File: src/rtl/spi_master_tx.sv
// SPI master: one MSB-first, full-duplex byte per start request, SLK half-period of DIV clocks.
// Define SPI_MASTER_LOOPBACK_EN to feed the rx shift register from the MOSI register instead of MISO.
module spi_master_tx #(
  parameter int unsigned DIV   = 2,
  parameter int unsigned WIDTH = 8
) (
  input  logic             clk,
  input  logic             rst_n,
  input  logic             start,
  input  logic [WIDTH-1:0] tx_data,
  output logic             busy,
  output logic             done,
  output logic [WIDTH-1:0] rx_data,
  output logic             SLK,
  output logic             CS,
  output logic             MOSI,
  input  logic             MISO
);

  typedef enum logic [2:0] {StIdle, StSetup, StHigh, StLow, StHold} state_e;

  state_e           state_q, state_d;
  logic [7:0]       cnt_q, cnt_d;
  logic [2:0]       bit_q, bit_d;
  logic [WIDTH-1:0] tx_q, tx_d, rx_q, rx_d, rx_data_q, rx_data_d;
  logic             slk_q, slk_d, cs_q, cs_d, mosi_q, mosi_d;
  logic             done_q, done_d, busy_q, busy_d;
  logic             tc, rx_in;

  assign tc = (cnt_q == 8'(DIV - 1));

`ifdef SPI_MASTER_LOOPBACK_EN
  logic unused_miso;
  assign unused_miso = MISO;
  assign rx_in       = mosi_q;
`else
  assign rx_in = MISO;
`endif

  always_comb begin
    state_d   = state_q;
    cnt_d     = (state_q == StIdle || tc) ? 8'd0 : cnt_q + 8'd1;
    bit_d     = bit_q;
    tx_d      = tx_q;
    rx_d      = rx_q;
    rx_data_d = rx_data_q;
    slk_d     = slk_q;
    cs_d      = cs_q;
    mosi_d    = mosi_q;
    done_d    = 1'b0;
    unique case (state_q)
      StIdle: begin
        if (start) begin
          tx_d    = tx_data;
          cs_d    = 1'b1;
          mosi_d  = tx_data[WIDTH-1];
          bit_d   = 3'd0;
          state_d = StSetup;
        end
      end
      StSetup: begin
        if (tc) begin
          slk_d   = 1'b1;
          state_d = StHigh;
        end
      end
      StHigh: begin
        if (tc) begin
          slk_d = 1'b0;
          rx_d  = {rx_q[WIDTH-2:0], rx_in};
          if (bit_q == 3'(WIDTH - 1)) begin
            state_d = StHold;
          end else begin
            // Next bit goes out on the falling edge, a full phase before the next rise.
            tx_d    = tx_q << 1;
            mosi_d  = tx_q[WIDTH-2];
            bit_d   = bit_q + 3'd1;
            state_d = StLow;
          end
        end
      end
      StLow: begin
        if (tc) begin
          slk_d   = 1'b1;
          state_d = StHigh;
        end
      end
      StHold: begin
        if (tc) begin
          cs_d      = 1'b0;
          mosi_d    = 1'b0;
          rx_data_d = rx_q;
          done_d    = 1'b1;
          state_d   = StIdle;
        end
      end
      default: state_d = StIdle;
    endcase
    busy_d = (state_d != StIdle);
  end

  always_ff @(posedge clk or negedge rst_n) begin
    if (!rst_n) begin
      state_q   <= StIdle;
      cnt_q     <= 8'd0;
      bit_q     <= 3'd0;
      tx_q      <= '0;
      rx_q      <= '0;
      rx_data_q <= '0;
      slk_q     <= 1'b0;
      cs_q      <= 1'b0;
      mosi_q    <= 1'b0;
      done_q    <= 1'b0;
      busy_q    <= 1'b0;
    end else begin
      state_q   <= state_d;
      cnt_q     <= cnt_d;
      bit_q     <= bit_d;
      tx_q      <= tx_d;
      rx_q      <= rx_d;
      rx_data_q <= rx_data_d;
      slk_q     <= slk_d;
      cs_q      <= cs_d;
      mosi_q    <= mosi_d;
      done_q    <= done_d;
      busy_q    <= busy_d;
    end
  end

  assign SLK     = slk_q;
  assign CS      = cs_q;
  assign MOSI    = mosi_q;
  assign done    = done_q;
  assign busy    = busy_q;
  assign rx_data = rx_data_q;

endmodule

File: config.mk
export PLATFORM = asap7
export DESIGN_NAME = spi_master_tx
export DESIGN_NICKNAME = d
export VERILOG_FILES = /design/src/rtl/spi_master_tx.sv
export SDC_FILE = /design/constraint.sdc
export NUM_CORES = 1
export LEC_CHECK = 0
export ABC_AREA = 1
export ABC_CLOCK_PERIOD_IN_PS = 290
export CORE_MARGIN = 0.75
export CORE_UTILIZATION = 63
export CORNER = TC
export DETAILED_ROUTE_END_ITERATION = 8
export DONT_BUFFER_PORTS = 1
export GPL_TIMING_DRIVEN = 0
export PLACE_DENSITY = 0.81
export SYNTH_ARGS = -nofsm -noshare
export SYNTH_HDL_FRONTEND = slang
export SYNTH_SLANG_ARGS = --single-unit
export TNS_END_PERCENT = 10
File: constraint.sdc
# times in ps, capacitances in fF
create_clock -name clk -period 290 [get_ports clk]
set_input_delay 43.5 -clock clk [delete_from_list [all_inputs] [get_ports clk]]
set_output_delay 43.5 -clock clk [all_outputs]
set_load 2 [all_outputs]
=== Word-level counts from Yosys, hierarchy flattened ===
Index checks and enable logic that the tools add are counted.
Widths: inputs -> output; s select.

* Add/sub/neg operators: 2
* Eq/ne operators: 11
* Mux-type cells: 26
* Reduce and logical (&&, ||, !) cells: 14

{| class="wikitable"
|+ Operator list
! operator !! number
|-
| $mux 3 || 8
|-
| $mux 7 || 3
|-
| $pmux 7 s2 || 1
|-
| $pmux 3 s4 || 1
|-
| $add 8x1->8 const B || 1
|-
| $eq 8x1->1 const B || 1
|-
| $mux 1 || 8
|-
| $mux 8 || 1
|-
| $ne 2x2->1 const B || 4
|-
| $eq 3x2->1 const B || 2
|-
| $eq 3x3->1 const B || 2
|-
| $pmux 3 s2 || 1
|-
| $reduce_and 3->1 || 2
|-
| $reduce_bool 2->1 || 3
|-
| $reduce_bool 3->1 || 2
|-
| $reduce_and 5->1 || 1
|-
| $pmux 1 s2 || 2
|-
| $reduce_and 2->1 || 2
|-
| $reduce_and 4->1 || 1
|-
| $add 3x1->3 const B || 1
|-
| $eq 3x1->1 const B || 1
|-
| $logic_not 3->1 || 1
|-
| $pmux 1 s3 || 1
|-
| $ne 2x1->1 const B || 1
|-
| 2 further kinds || 2
|}

* Register bits after elaboration: 42
* Input port bits: 12
* Output and inout bits: 13
* Logic and storage cells: 64

=== Longest topological paths before layout ===
Gate-level depths: netlist of run 1.

* Word-level depth: 5
* Depth in mapped cells: 9

=== Worst setup path after synthesis of run 1 ===
OpenSTA, ideal clock, no wires.

* Kind: register -> register
* Start point: reg cnt_q[4]
* End point: reg tx_q[0]
* Library setup time: 27.7 ps
* Arrival: 245.5 ps
* Slack: 16.7 ps
* Stages on the path, launching flop included: 8
* Buffers on the path: 0
* Clock period less this slack: 273.3 ps
* Cell sequence: DFFASRHQNx1 > NAND2x2 > INVx3 > NAND2x2 > NOR2x2 > AOI21x1 > NOR2x2 > OAI21x1

* Longest elaborated chain between the ends: 3

{| class="wikitable"
|+ Ends and longest elaborated chain
! what !! RTL line !! text
|-
| start: declaration || 23 || <nowiki>logic [7:0] cnt_q, cnt_d;</nowiki>
|-
| start signal: assignment || 117 || <nowiki>cnt_q <= cnt_d;</nowiki>
|-
| $eq 8x1->1 || 30 || <nowiki>assign tc = (cnt_q == 8'(DIV - 1));</nowiki>
|-
| $ne 2x2->1 (no source line) || n/a ||
|-
| $reduce_and 4->1 (no source line) || n/a ||
|-
| end signal: assignment || 119 || <nowiki>tx_q <= tx_d;</nowiki>
|-
| end: declaration || 25 || <nowiki>logic [WIDTH-1:0] tx_q, tx_d, rx_q, rx_d, rx_data_q, rx_data_d;</nowiki>
|}

Every way passes these cells.
A chain may end at the register's enable or synchronous reset.

=== Final worst setup path of run 1 ===
* Start point: reg cnt_q[3]
* End point: reg tx_q[0]

Same word-level chain as after synthesis.

==> results.py, run 1 <==
metrics = {
    "cts": {
        "cts_root_buf": "BUFx2",
        "clock_latency_ps": 57,
        "clock-sinks": 42,
        "ctsLongestPathBuffers": 2,
        "clk_pin_slew_ps": 43,
        "cts_resized": 0,
        "htree_num_levels": 2,
        "cts_buffers": 5,
        "cts_tree": "done",
    },
    "synthesis": {
        "synth_area_um2": 32.7,
        "yosysWarnings": 1,
        "ys_ff_latch": 42,
        "synth_top_flop_cell": "DFFASRHQNx1",
        "synthesis.instances": 237,
        "synth_top_cell_by_area": "DFFASRHQNx1",
        "yosys.cell_types.count": 23,
        "synth_area_leaders": "DFFASRHQNx1, NAND2x1, NOR2x1",
        "syn_area_per_cell_um2": 0.138,
        "yosys-top-cells-count": "DFFASRHQNx1, INVx1, NAND2x1, NOR2x1, AO21x1",
        "yosysTopAreaCellShare_pct": 48.7,
        "async_flop_share_pct": 100,
        "synth-seq-area-share_pct": 48.7,
        "yosysMostFrequentCell": "DFFASRHQNx1",
    },
    "critical_path": {
        "worstPathRequired_ps": 327,
        "cp_top_family": "simple AND/OR/NAND/NOR gates",
        "ff2ff_path_depth": 7,
        "cp_max_fo": 10,
        "worst_r2r_endpoint": "tx_q[0]",
        "criticalPathCategory": "flop to flop",
        "end_kind": "flop",
        "worstReg2RegStart": "cnt_q[3]",
        "arrival_ps": 322,
        "crit_cells": 7,
        "critPathSlowestCell": "DFFASRHQNx1",
        "start_kind": "flop",
        "worstPathCellList": "NAND2x2, INVx3, NAND2x2, NOR2x2, AOI21x1, NOR2x2, OAI21x1",
        "cp_slowest_stage_delay_ps": 84,
        "critPathLaunch": "cnt_q[3]",
        "cp_num_buf_inv": 1,
        "cp-endpoint": "tx_q[0]",
        "r2r_setup_slack_ps": 5,
    },
    "drt": {
        "drc_errors": 0,
        "drt.antenna.violating_nets": 0,
        "dr_wl_m3_um": 257,
        "viasPerCell": 5.71,
        "wl_um": 491,
        "drtIter0Drc": 29,
        "wl_m4_um": 43,
        "num_vias": 2017,
        "dr.pass1.iters": 2,
        "wire_per_inst_um": 1.39,
        "wl_m2_um": 176,
    },
    "sta": {
        "slew_viol_final": 0,
        "min_period_ps": 285,
        "fmax_mhz": 3510,
        "finalClockSkew_ps": 6.76,
        "final.setup.worst_slack_ps": 5.26,
        "finalHoldViolCount": 0,
        "slew-limit-headroom_pct": 45.5,
        "grt_setup_unrepaired": "true",
        "final.period_utilization_pct": 98.2,
        "worstMarginPinSlew_ps": 174,
        "setup_viol": 0,
    },
    "layout": {
        "nNetsFinal": 312,
        "final_util_pct": 75.0,
        "syn_to_final_growth_pct": 15.7,
        "drive_above_1_share_pct": 18.6,
        "num-fill-cells": 271,
        "num_antenna_cells": 0,
    },
    "power": {
        "p_leak_uw": 0.0245,
        "vdd_drop_max_mv": 4.51,
        "p_per_area_mw_per_mm2": 20600,
    },
    "floorplanning": {
        "fp.coreArea_um2": 50.4,
        "ios": 25,
        "fp.dieArea_um2": 75.7,
        "rows": 26,
        "die_w_um": 8.70,
        "start_util_pct": 64.8,
        "die_h_um": 8.70,
    },
    "worst_hold_path": {
        "hold_depth": 3,
        "hp-class": "input pin to flop",
    },
    "flow_run": {
        "max_cap_viol_count": 0,
    },
    "placed_design": {
        "gp_congestion": 0.523,
        "dp_slack_ps": -5.29,
        "port_buffers": 0,
        "dp.final_hpwl_um": 345,
    },
    "global_route": {
        "grt_max_degree": 43,
        "grt.total_usage_pct": 8.79,
        "grt_pass1_wl_um": 851,
        "first_global_vias": 1904,
        "overflow": 0,
    },
    "outcome": {
        "outcome": "complete, no violations",
    },
}
[final cells by class]
cell class                      count  area, um^2  area share, %
Sequential cell                    42        15.9           42.1
Multi-Input combinational cell    147        14.3           37.8
Inverter                           42        1.97           5.20
Tie cell                           42        1.84           4.86
Tap cell                           52        1.52           4.01
Timing Repair Buffer               15        1.22           3.24
Buffer                              5       0.467           1.23
Clock buffer                        5       0.365          0.963
Clock inverter                      3       0.248          0.655
[worst reg2reg max path: stages, from the launching register on]
cell	delay (ps)
DFFASRHQNx1	84
NAND2x2	25
INVx3	11
NAND2x2	12
NOR2x2	29
AOI21x1	42
NOR2x2	42
OAI21x1	21
[logic make-up (layout without fill, tap and decap cells)]
group	count (synthesis)	after routing	synth area share, %
compound gates	52	52	15.6
buf+inv	47	70	7.45
xor+xnor	1	1	0.491
flops	42	42	48.7
simple gates	94	94	27.7
other cells	1	42	0.134
[per-layer routing]
metal  GRT usage [%]  part of all wire [%]
M6                 0                     0
M4              3.03                   8.8
M3              18.3                    52
M5              2.84                   2.9
M7                 0                     0
M2              18.7                    36
[repair_timing]
item | CTS | global route
hold buffers | 3 | 3
endpoints found under the setup margin | 19 | 14
cloned | 0 | 0
hold endpoints to repair | 44 | 3
setup buffers | 4 | 5
pin swaps | 0 | 0
[sequential cells by signal, indices dropped and copies added (netlist names)]
register	count
rx_data	8
busy	1
bit_q	3
cnt_q	8
state_q	3
done	1
CS	1
SLK	1
tx_q	7
rx_q	8
MOSI	1
[metrics by stage]
step                      cells  cell area, um^2  power (uW)  TNS [ps]  hold slack [ps]
final                       353             37.8         779         0             2.36
after global routing        353             37.8         813     -13.9            0.251
after CTS                   345             37.2         774         0            0.695
after detailed placement    330             36.0         687     -10.4             22.8
after global placement      330             36.0         682     -4.81             22.9
after floorplan             278             34.5         650         0             22.3
[how the worst min path moves through the flow]
| stage | startpoint | to | slack (ps) |
|---|---|---|---|
| floorplan | rst_n | CS | 22 |
| global placement | rst_n | busy | 23 |
| detailed placement | rst_n | SLK | 23 |
| CTS | tx_data[0] | tx_q[0] | 0.7 |
| global route | tx_data[2] | tx_q[2] | 0.3 |
| finish | tx_data[3] | tx_q[3] | 2 |
[cells in the final DEF, fill, tap and decap left out]
| cell | n |
|---|---|
| AND2x2 | 5 |
| AND3x1 | 10 |
| AO21x1 | 30 |
| AOI21x1 | 9 |
| BUFx2 | 13 |
| BUFx3 | 11 |
| BUFx6f | 1 |
| DFFASRHQNx1 | 42 |
| INVx1 | 37 |
| INVx2 | 1 |
| INVx3 | 6 |
| INVx5 | 1 |
| NAND2x1 | 32 |
| NAND2x2 | 6 |
| NAND3x1 | 3 |
| NOR2x1 | 32 |
| NOR2x2 | 3 |
| NOR3x1 | 1 |
| OA21x2 | 7 |
| OAI21x1 | 6 |
| OR2x2 | 1 |
| OR3x1 | 1 |
| TIEHIx1 | 42 |
| XOR2x2 | 1 |
[where the power goes]
part | total, uW | internal (uW) | switching, uW | leakage, uW
sequential | 290 | 240 | 50.2 | 0.00672
combinational | 406 | 158 | 248 | 0.0172
clock | 82.9 | 22.9 | 60.1 | 0.000622
total | 779 | 421 | 358 | 0.0245
Power figures use the tool's default switching activity.
==> inputs of run 2 (changes only) <==
--- a/config.mk
+++ b/config.mk
@@ -6,7 +6,7 @@
 export NUM_CORES = 1
 export LEC_CHECK = 0
 export ABC_AREA = 1
-export ABC_CLOCK_PERIOD_IN_PS = 290
+export ABC_CLOCK_PERIOD_IN_PS = 320
 export CORE_MARGIN = 0.75
 export CORE_UTILIZATION = 63
 export CORNER = TC
==> constraint.sdc (replaced) <==
# times in ps, capacitances in fF
create_clock -name clk -period 320 [get_ports clk]
set_input_delay 48 -clock clk [delete_from_list [all_inputs] [get_ports clk]]
set_output_delay 48 -clock clk [all_outputs]
set_load 2 [all_outputs]
==> results.py, run 2 (synthesis results as in run 1) <==
metrics = {
    "outcome": {
        "outcome": "complete, no violations",
    },
    "critical_path": {
        "arrival_ps": 334,
        "end_kind": "flop",
        "r2r_setup_slack_ps": 23,
        "critPathSlowestCell": "DFFASRHQNx1",
        "cp_top_family": "simple AND/OR/NAND/NOR gates",
        "worstPathRequired_ps": 357,
        "worstPathCellList": "NAND2x2, INVx3, NAND2x2, NOR2x2, AOI21x1, NOR2x2, OAI21x1",
        "criticalPathCategory": "flop to flop",
        "start_kind": "flop",
        "cp_slowest_stage_delay_ps": 90,
        "cp_max_fo": 10,
        "cp_num_buf_inv": 1,
    },
    "layout": {
        "layout_common_cells": "DFFASRHQNx1, TIEHIx1, INVx1, NAND2x1, NOR2x1",
        "drive_above_1_share_pct": 15.2,
        "seq_area_um2": 15.9,
        "num-fill-cells": 275,
        "syn_to_final_growth_pct": 12.7,
        "nNetsFinal": 300,
        "num_antenna_cells": 0,
        "multiInputGateArea_um2": 14.3,
        "final_util_pct": 73.0,
    },
    "global_route": {
        "grt.total_usage_pct": 8.62,
        "first_global_vias": 1871,
        "grt_pass1_wl_um": 835,
        "grt_max_degree": 43,
        "overflow": 0,
    },
    "floorplanning": {
        "rows": 26,
        "start_util_pct": 64.8,
        "die_w_um": 8.70,
        "die_h_um": 8.70,
        "fp.coreArea_um2": 50.4,
        "fp.dieArea_um2": 75.7,
        "ios": 25,
    },
    "cts": {
        "ctsLongestPathBuffers": 2,
        "clock_latency_ps": 56,
        "cts_resized": 0,
        "cts_tree": "done",
        "cts_hold_buf": 3,
        "clock-sinks": 42,
        "clk_pin_slew_ps": 43,
        "cts_buffers": 5,
        "cts_setup_buffers": 0,
        "cts_root_buf": "BUFx2",
        "htree_num_levels": 2,
    },
    "drt": {
        "viasPerCell": 5.77,
        "drc_errors": 0,
        "wire_per_inst_um": 1.39,
        "num_vias": 1969,
        "drtIter0Drc": 25,
        "dr.pass1.iters": 2,
        "drt.antenna.violating_nets": 0,
        "wl_um": 473,
    },
    "sta": {
        "final.setup.worst_slack_ps": 22.6,
        "final.setup.tns_ps": 0,
        "worstMarginPinSlew_ps": 176,
        "setup_viol": 0,
        "slew_viol_final": 0,
        "slew-limit-headroom_pct": 45.0,
        "min_period_ps": 297,
        "final.period_utilization_pct": 92.9,
        "finalHoldViolCount": 0,
        "finalClockSkew_ps": 6.36,
        "grt_setup_unrepaired": "false",
        "fmax_mhz": 3360,
    },
    "placed_design": {
        "port_buffers": 0,
        "gp_congestion": 0.523,
        "dp.final_hpwl_um": 345,
        "dp_slack_ps": 24.7,
    },
    "worst_hold_path": {
        "hp-class": "input pin to flop",
    },
    "power": {
        "p_leak_uw": 0.0226,
        "vdd_drop_max_mv": 4.02,
        "p_per_area_mw_per_mm2": 18900,
    },
    "flow_run": {
        "max_cap_viol_count": 0,
    },
}
==> run 2: cell types whose count changed in the layout (fill, tap and decap cells not counted) <==
cell and change:
BUFx3 -9, BUFx2 -3
==> run 2: per-layer routing <==
layer | wire (um) | vias to the layer above | track usage, %
M7 | 0 | - | 0
M6 | 0 | 0 | 0
M5 | 16 | 0 | 2.84
M4 | 41 | 17 | 3.03
M3 | 242 | 86 | 17.8
M2 | 172 | 1077 | 18.4
M1 | - | 789 | -
==> run 2: cell type report <==
class | instances | share of cell area [%]
buffer | 5 | 1.27
clock buffer | 5 | 0.990
clock inverter | 3 | 0.673
inverter | 42 | 5.34
multi-input combinational | 147 | 38.8
sequential | 42 | 43.2
tap | 52 | 4.12
tie | 42 | 4.99
timing repair buffer | 3 | 0.594
==> run 2: where the power goes <==
group	total, uW	internal [uW]	switching, uW
clock	74.9	20.7	54.2
combinational	354	136	217
sequential	267	218	49.8
==> run 2: path summary, 6_finish.rpt <==
kind	from	end	cells past startpoint
setup / recovery	cnt_q[4]	tx_q[0]	7
hold reg to reg	tx_q[0]	tx_q[0]	1
setup reg to reg	cnt_q[4]	tx_q[0]	7
hold / removal	tx_data[0]	tx_q[0]	3
max in group asynchronous	rst_n	cnt_q[3]	1
min in group asynchronous	rst_n	bit_q[2]	1
==> run 2: stage by stage <==
step / std cells / power [uW] / hold slack, ps / instance area [um^2]
after detailed placement: 330 / 623 / 27.3 / 36.0
after global placement: 330 / 618 / 27.4 / 36.0
final: 341 / 696 / 5.05 / 36.8
after CTS: 341 / 698 / 5.20 / 36.8
after floorplan: 278 / 589 / 26.8 / 34.5
after global routing: 341 / 727 / 2.91 / 36.8
==> run 2: tightest hold or removal path: stages <==
cell     delay, ps
BUFx2           15
NAND2x1         12
OAI21x1          8
==> inputs of run 3 (changes only) <==
--- a/config.mk
+++ b/config.mk
@@ -5,15 +5,14 @@
 export SDC_FILE = /design/constraint.sdc
 export NUM_CORES = 1
 export LEC_CHECK = 0
-export ABC_AREA = 1
 export ABC_CLOCK_PERIOD_IN_PS = 320
 export CORE_MARGIN = 0.75
-export CORE_UTILIZATION = 63
+export CORE_UTILIZATION = 62
 export CORNER = TC
 export DETAILED_ROUTE_END_ITERATION = 8
 export DONT_BUFFER_PORTS = 1
 export GPL_TIMING_DRIVEN = 0
-export PLACE_DENSITY = 0.81
+export PLACE_DENSITY = 0.8
 export SYNTH_ARGS = -nofsm -noshare
 export SYNTH_HDL_FRONTEND = slang
 export SYNTH_SLANG_ARGS = --single-unit
==> results.py, run 3 <==
metrics = {
    "outcome": {
        "outcome": "complete, no violations",
    },
    "cts": {
        "cts_buffers": 5,
        "cts_resized": 0,
        "ctsLongestPathBuffers": 2,
        "clk_pin_slew_ps": 38,
        "cts_root_buf": "BUFx2",
        "htree_num_levels": 2,
        "clock-sinks": 42,
        "cts_tree": "done",
        "clock_latency_ps": 55,
    },
    "critical_path": {
        "cp_max_fo": 10,
        "criticalPathCategory": "flop to flop",
        "arrival_ps": 330,
        "r2r_setup_slack_ps": 27,
        "start_kind": "flop",
        "end_kind": "flop",
        "worstPathRequired_ps": 357,
    },
    "layout": {
        "final_area_um2": 33.8,
        "drive_above_1_share_pct": 22.0,
        "syn_to_final_growth_pct": 14.8,
        "nNetsFinal": 252,
        "multiInputGateArea_um2": 11.5,
        "layout_common_cells": "DFFASRHQNx1, TIEHIx1, NAND2x1, INVx1, AND3x1",
        "seq_area_um2": 15.9,
        "num_antenna_cells": 0,
        "num-fill-cells": 244,
    },
    "floorplanning": {
        "fp.coreArea_um2": 46.3,
        "fp.dieArea_um2": 70.4,
        "rows": 25,
        "start_util_pct": 63.6,
        "die_w_um": 8.39,
        "ios": 25,
        "die_h_um": 8.39,
    },
    "sta": {
        "fmax_mhz": 3410,
        "min_period_ps": 293,
        "slew_viol_final": 0,
        "finalHoldViolCount": 0,
        "setup_viol": 0,
        "slew-limit-headroom_pct": 43.2,
        "final.period_utilization_pct": 91.5,
        "worstMarginPinSlew_ps": 182,
        "grt_setup_unrepaired": "false",
        "finalClockSkew_ps": 5.08,
        "final.setup.tns_ps": 0,
    },
    "global_route": {
        "grt_max_degree": 43,
        "overflow": 0,
        "grt_pass1_wl_um": 763,
        "first_global_vias": 1694,
        "grt.total_usage_pct": 8.75,
    },
    "synthesis": {
        "synth-seq-area-share_pct": 54.1,
        "synth_area_um2": 29.5,
        "yosys-top-cells-count": "DFFASRHQNx1, NAND2x1, INVx1",
        "synth_top_cell_by_area": "DFFASRHQNx1",
        "synth_top_flop_cell": "DFFASRHQNx1",
        "synth_area_leaders": "DFFASRHQNx1, NAND2x1, AOI21x1",
        "syn_area_per_cell_um2": 0.157,
        "yosysTopAreaCellShare_pct": 54.1,
        "synth_xor_area_share_pct": 1.09,
        "ys_ff_latch": 42,
        "synthesis.instances": 188,
        "synth_comb_area_leader": "simple AND/OR/NAND/NOR gates",
        "yosys.cell_types.count": 27,
        "yosysWarnings": 1,
        "async_flop_share_pct": 100,
        "synth_compound_area_share_pct": 16.3,
        "yosysMostFrequentCell": "DFFASRHQNx1",
        "yosys.area_share.simple_pct": 21.6,
        "synthAdderAreaFrac_pct": 0,
    },
    "drt": {
        "dr.pass1.iters": 2,
        "wl_um": 452,
        "drtIter0Drc": 50,
        "viasPerCell": 6.29,
        "drt.antenna.violating_nets": 0,
        "wire_per_inst_um": 1.55,
        "num_vias": 1831,
        "drc_errors": 0,
    },
    "worst_hold_path": {
        "hp-class": "input pin to flop",
    },
    "placed_design": {
        "dp.final_hpwl_um": 330,
        "port_buffers": 0,
        "place_area_um2": 32.7,
        "gp_congestion": 0.525,
    },
    "power": {
        "p_per_area_mw_per_mm2": 18000,
        "p_leak_uw": 0.0228,
        "vdd_drop_max_mv": 3.56,
    },
    "flow_run": {
        "max_cap_viol_count": 0,
    },
}
-- run 3: changes by cell type after synthesis, moves of 6 or more --
| cell | before | now |
|---|---|---|
| OR3x1 | 1 | 8 |
| NAND2x1 | 32 | 25 |
| AO21x1 | 30 | 7 |
| OA211x2 | 0 | 7 |
| INVx1 | 37 | 22 |
| NAND2x2 | 6 | 0 |
| NOR2x1 | 32 | 4 |
-- run 3: cell families after synthesis --
kind of cell,after synthesis
AO/OA/AOI/OAI,44
XOR/XNOR,2
other,1
AND/OR/NAND/NOR,69
flip-flops,42
buffers and inverters,30
-- run 3: critical path: stages, from the launching register on --
cell and delay, ps:
DFFASRHQNx1 81, AND4x1 38, AND5x2 47, BUFx12f 22
AOI21x1 15, BUFx6f 24, OR3x1 32, AOI21x1 13
-- run 3: repair_timing --
| action | 4_1_cts | 5_1_grt |
|---|---|---|
| endpoints found under the hold margin | 44 | 0 |
| hold buffers | 4 | 0 |
| setup buffers | 0 | 0 |
-- run 3: metrics by stage --
stage	setup slack (ps)	power, uW	util (%)	instances	hold WS, ps
6_report	27.1	610	73.1	291	5.21
5_1_grt	17.6	631	73.1	291	1.91
4_1_cts	28.8	610	73.1	291	3.85
3_5_place_dp	32.7	516	70.6	279	27.5
3_3_place_gp	36.8	509	70.6	279	27.5
2_1_floorplan	45.4	487	-	229	26.8
-- run 3: worst paths after layout --
kind	start	end	cells after the start
setup / recovery	cnt_q[1]	bit_q[2]	7
hold / removal	start	bit_q[2]	2
min in group asynchronous	rst_n	done	1
hold reg to reg	tx_q[1]	tx_q[1]	1
max in group asynchronous	rst_n	cnt_q[6]	1
setup reg to reg	cnt_q[1]	bit_q[2]	7
-- run 3: power breakdown --
group	switching (uW)	internal (uW)	leakage [uW]
clock	50.8	40.9	0.000989
sequential	49.9	205	0.00723
combinational	139	123	0.0146
total	240	370	0.0228
-- run 3: layout make-up --
cell class,count,area share (%)
Sequential cell,42,47.1
Multi-Input combinational cell,115,33.9
Tie cell,42,5.43
Tap cell,50,4.31
Inverter,23,3.10
Buffer,7,2.84
Clock buffer,7,2.20
Timing Repair Buffer,4,0.862
Clock inverter,1,0.259
-- run 3: layer usage --
layer  GRT usage, %  up-vias  routed length [um]
M1                -      691                   -
M2             19.0     1017                 162
M3             18.0      105                 233
M4             2.95       18                  41
M5             2.97        0                  14
M6                0        0                   0
M7                0        -                   0
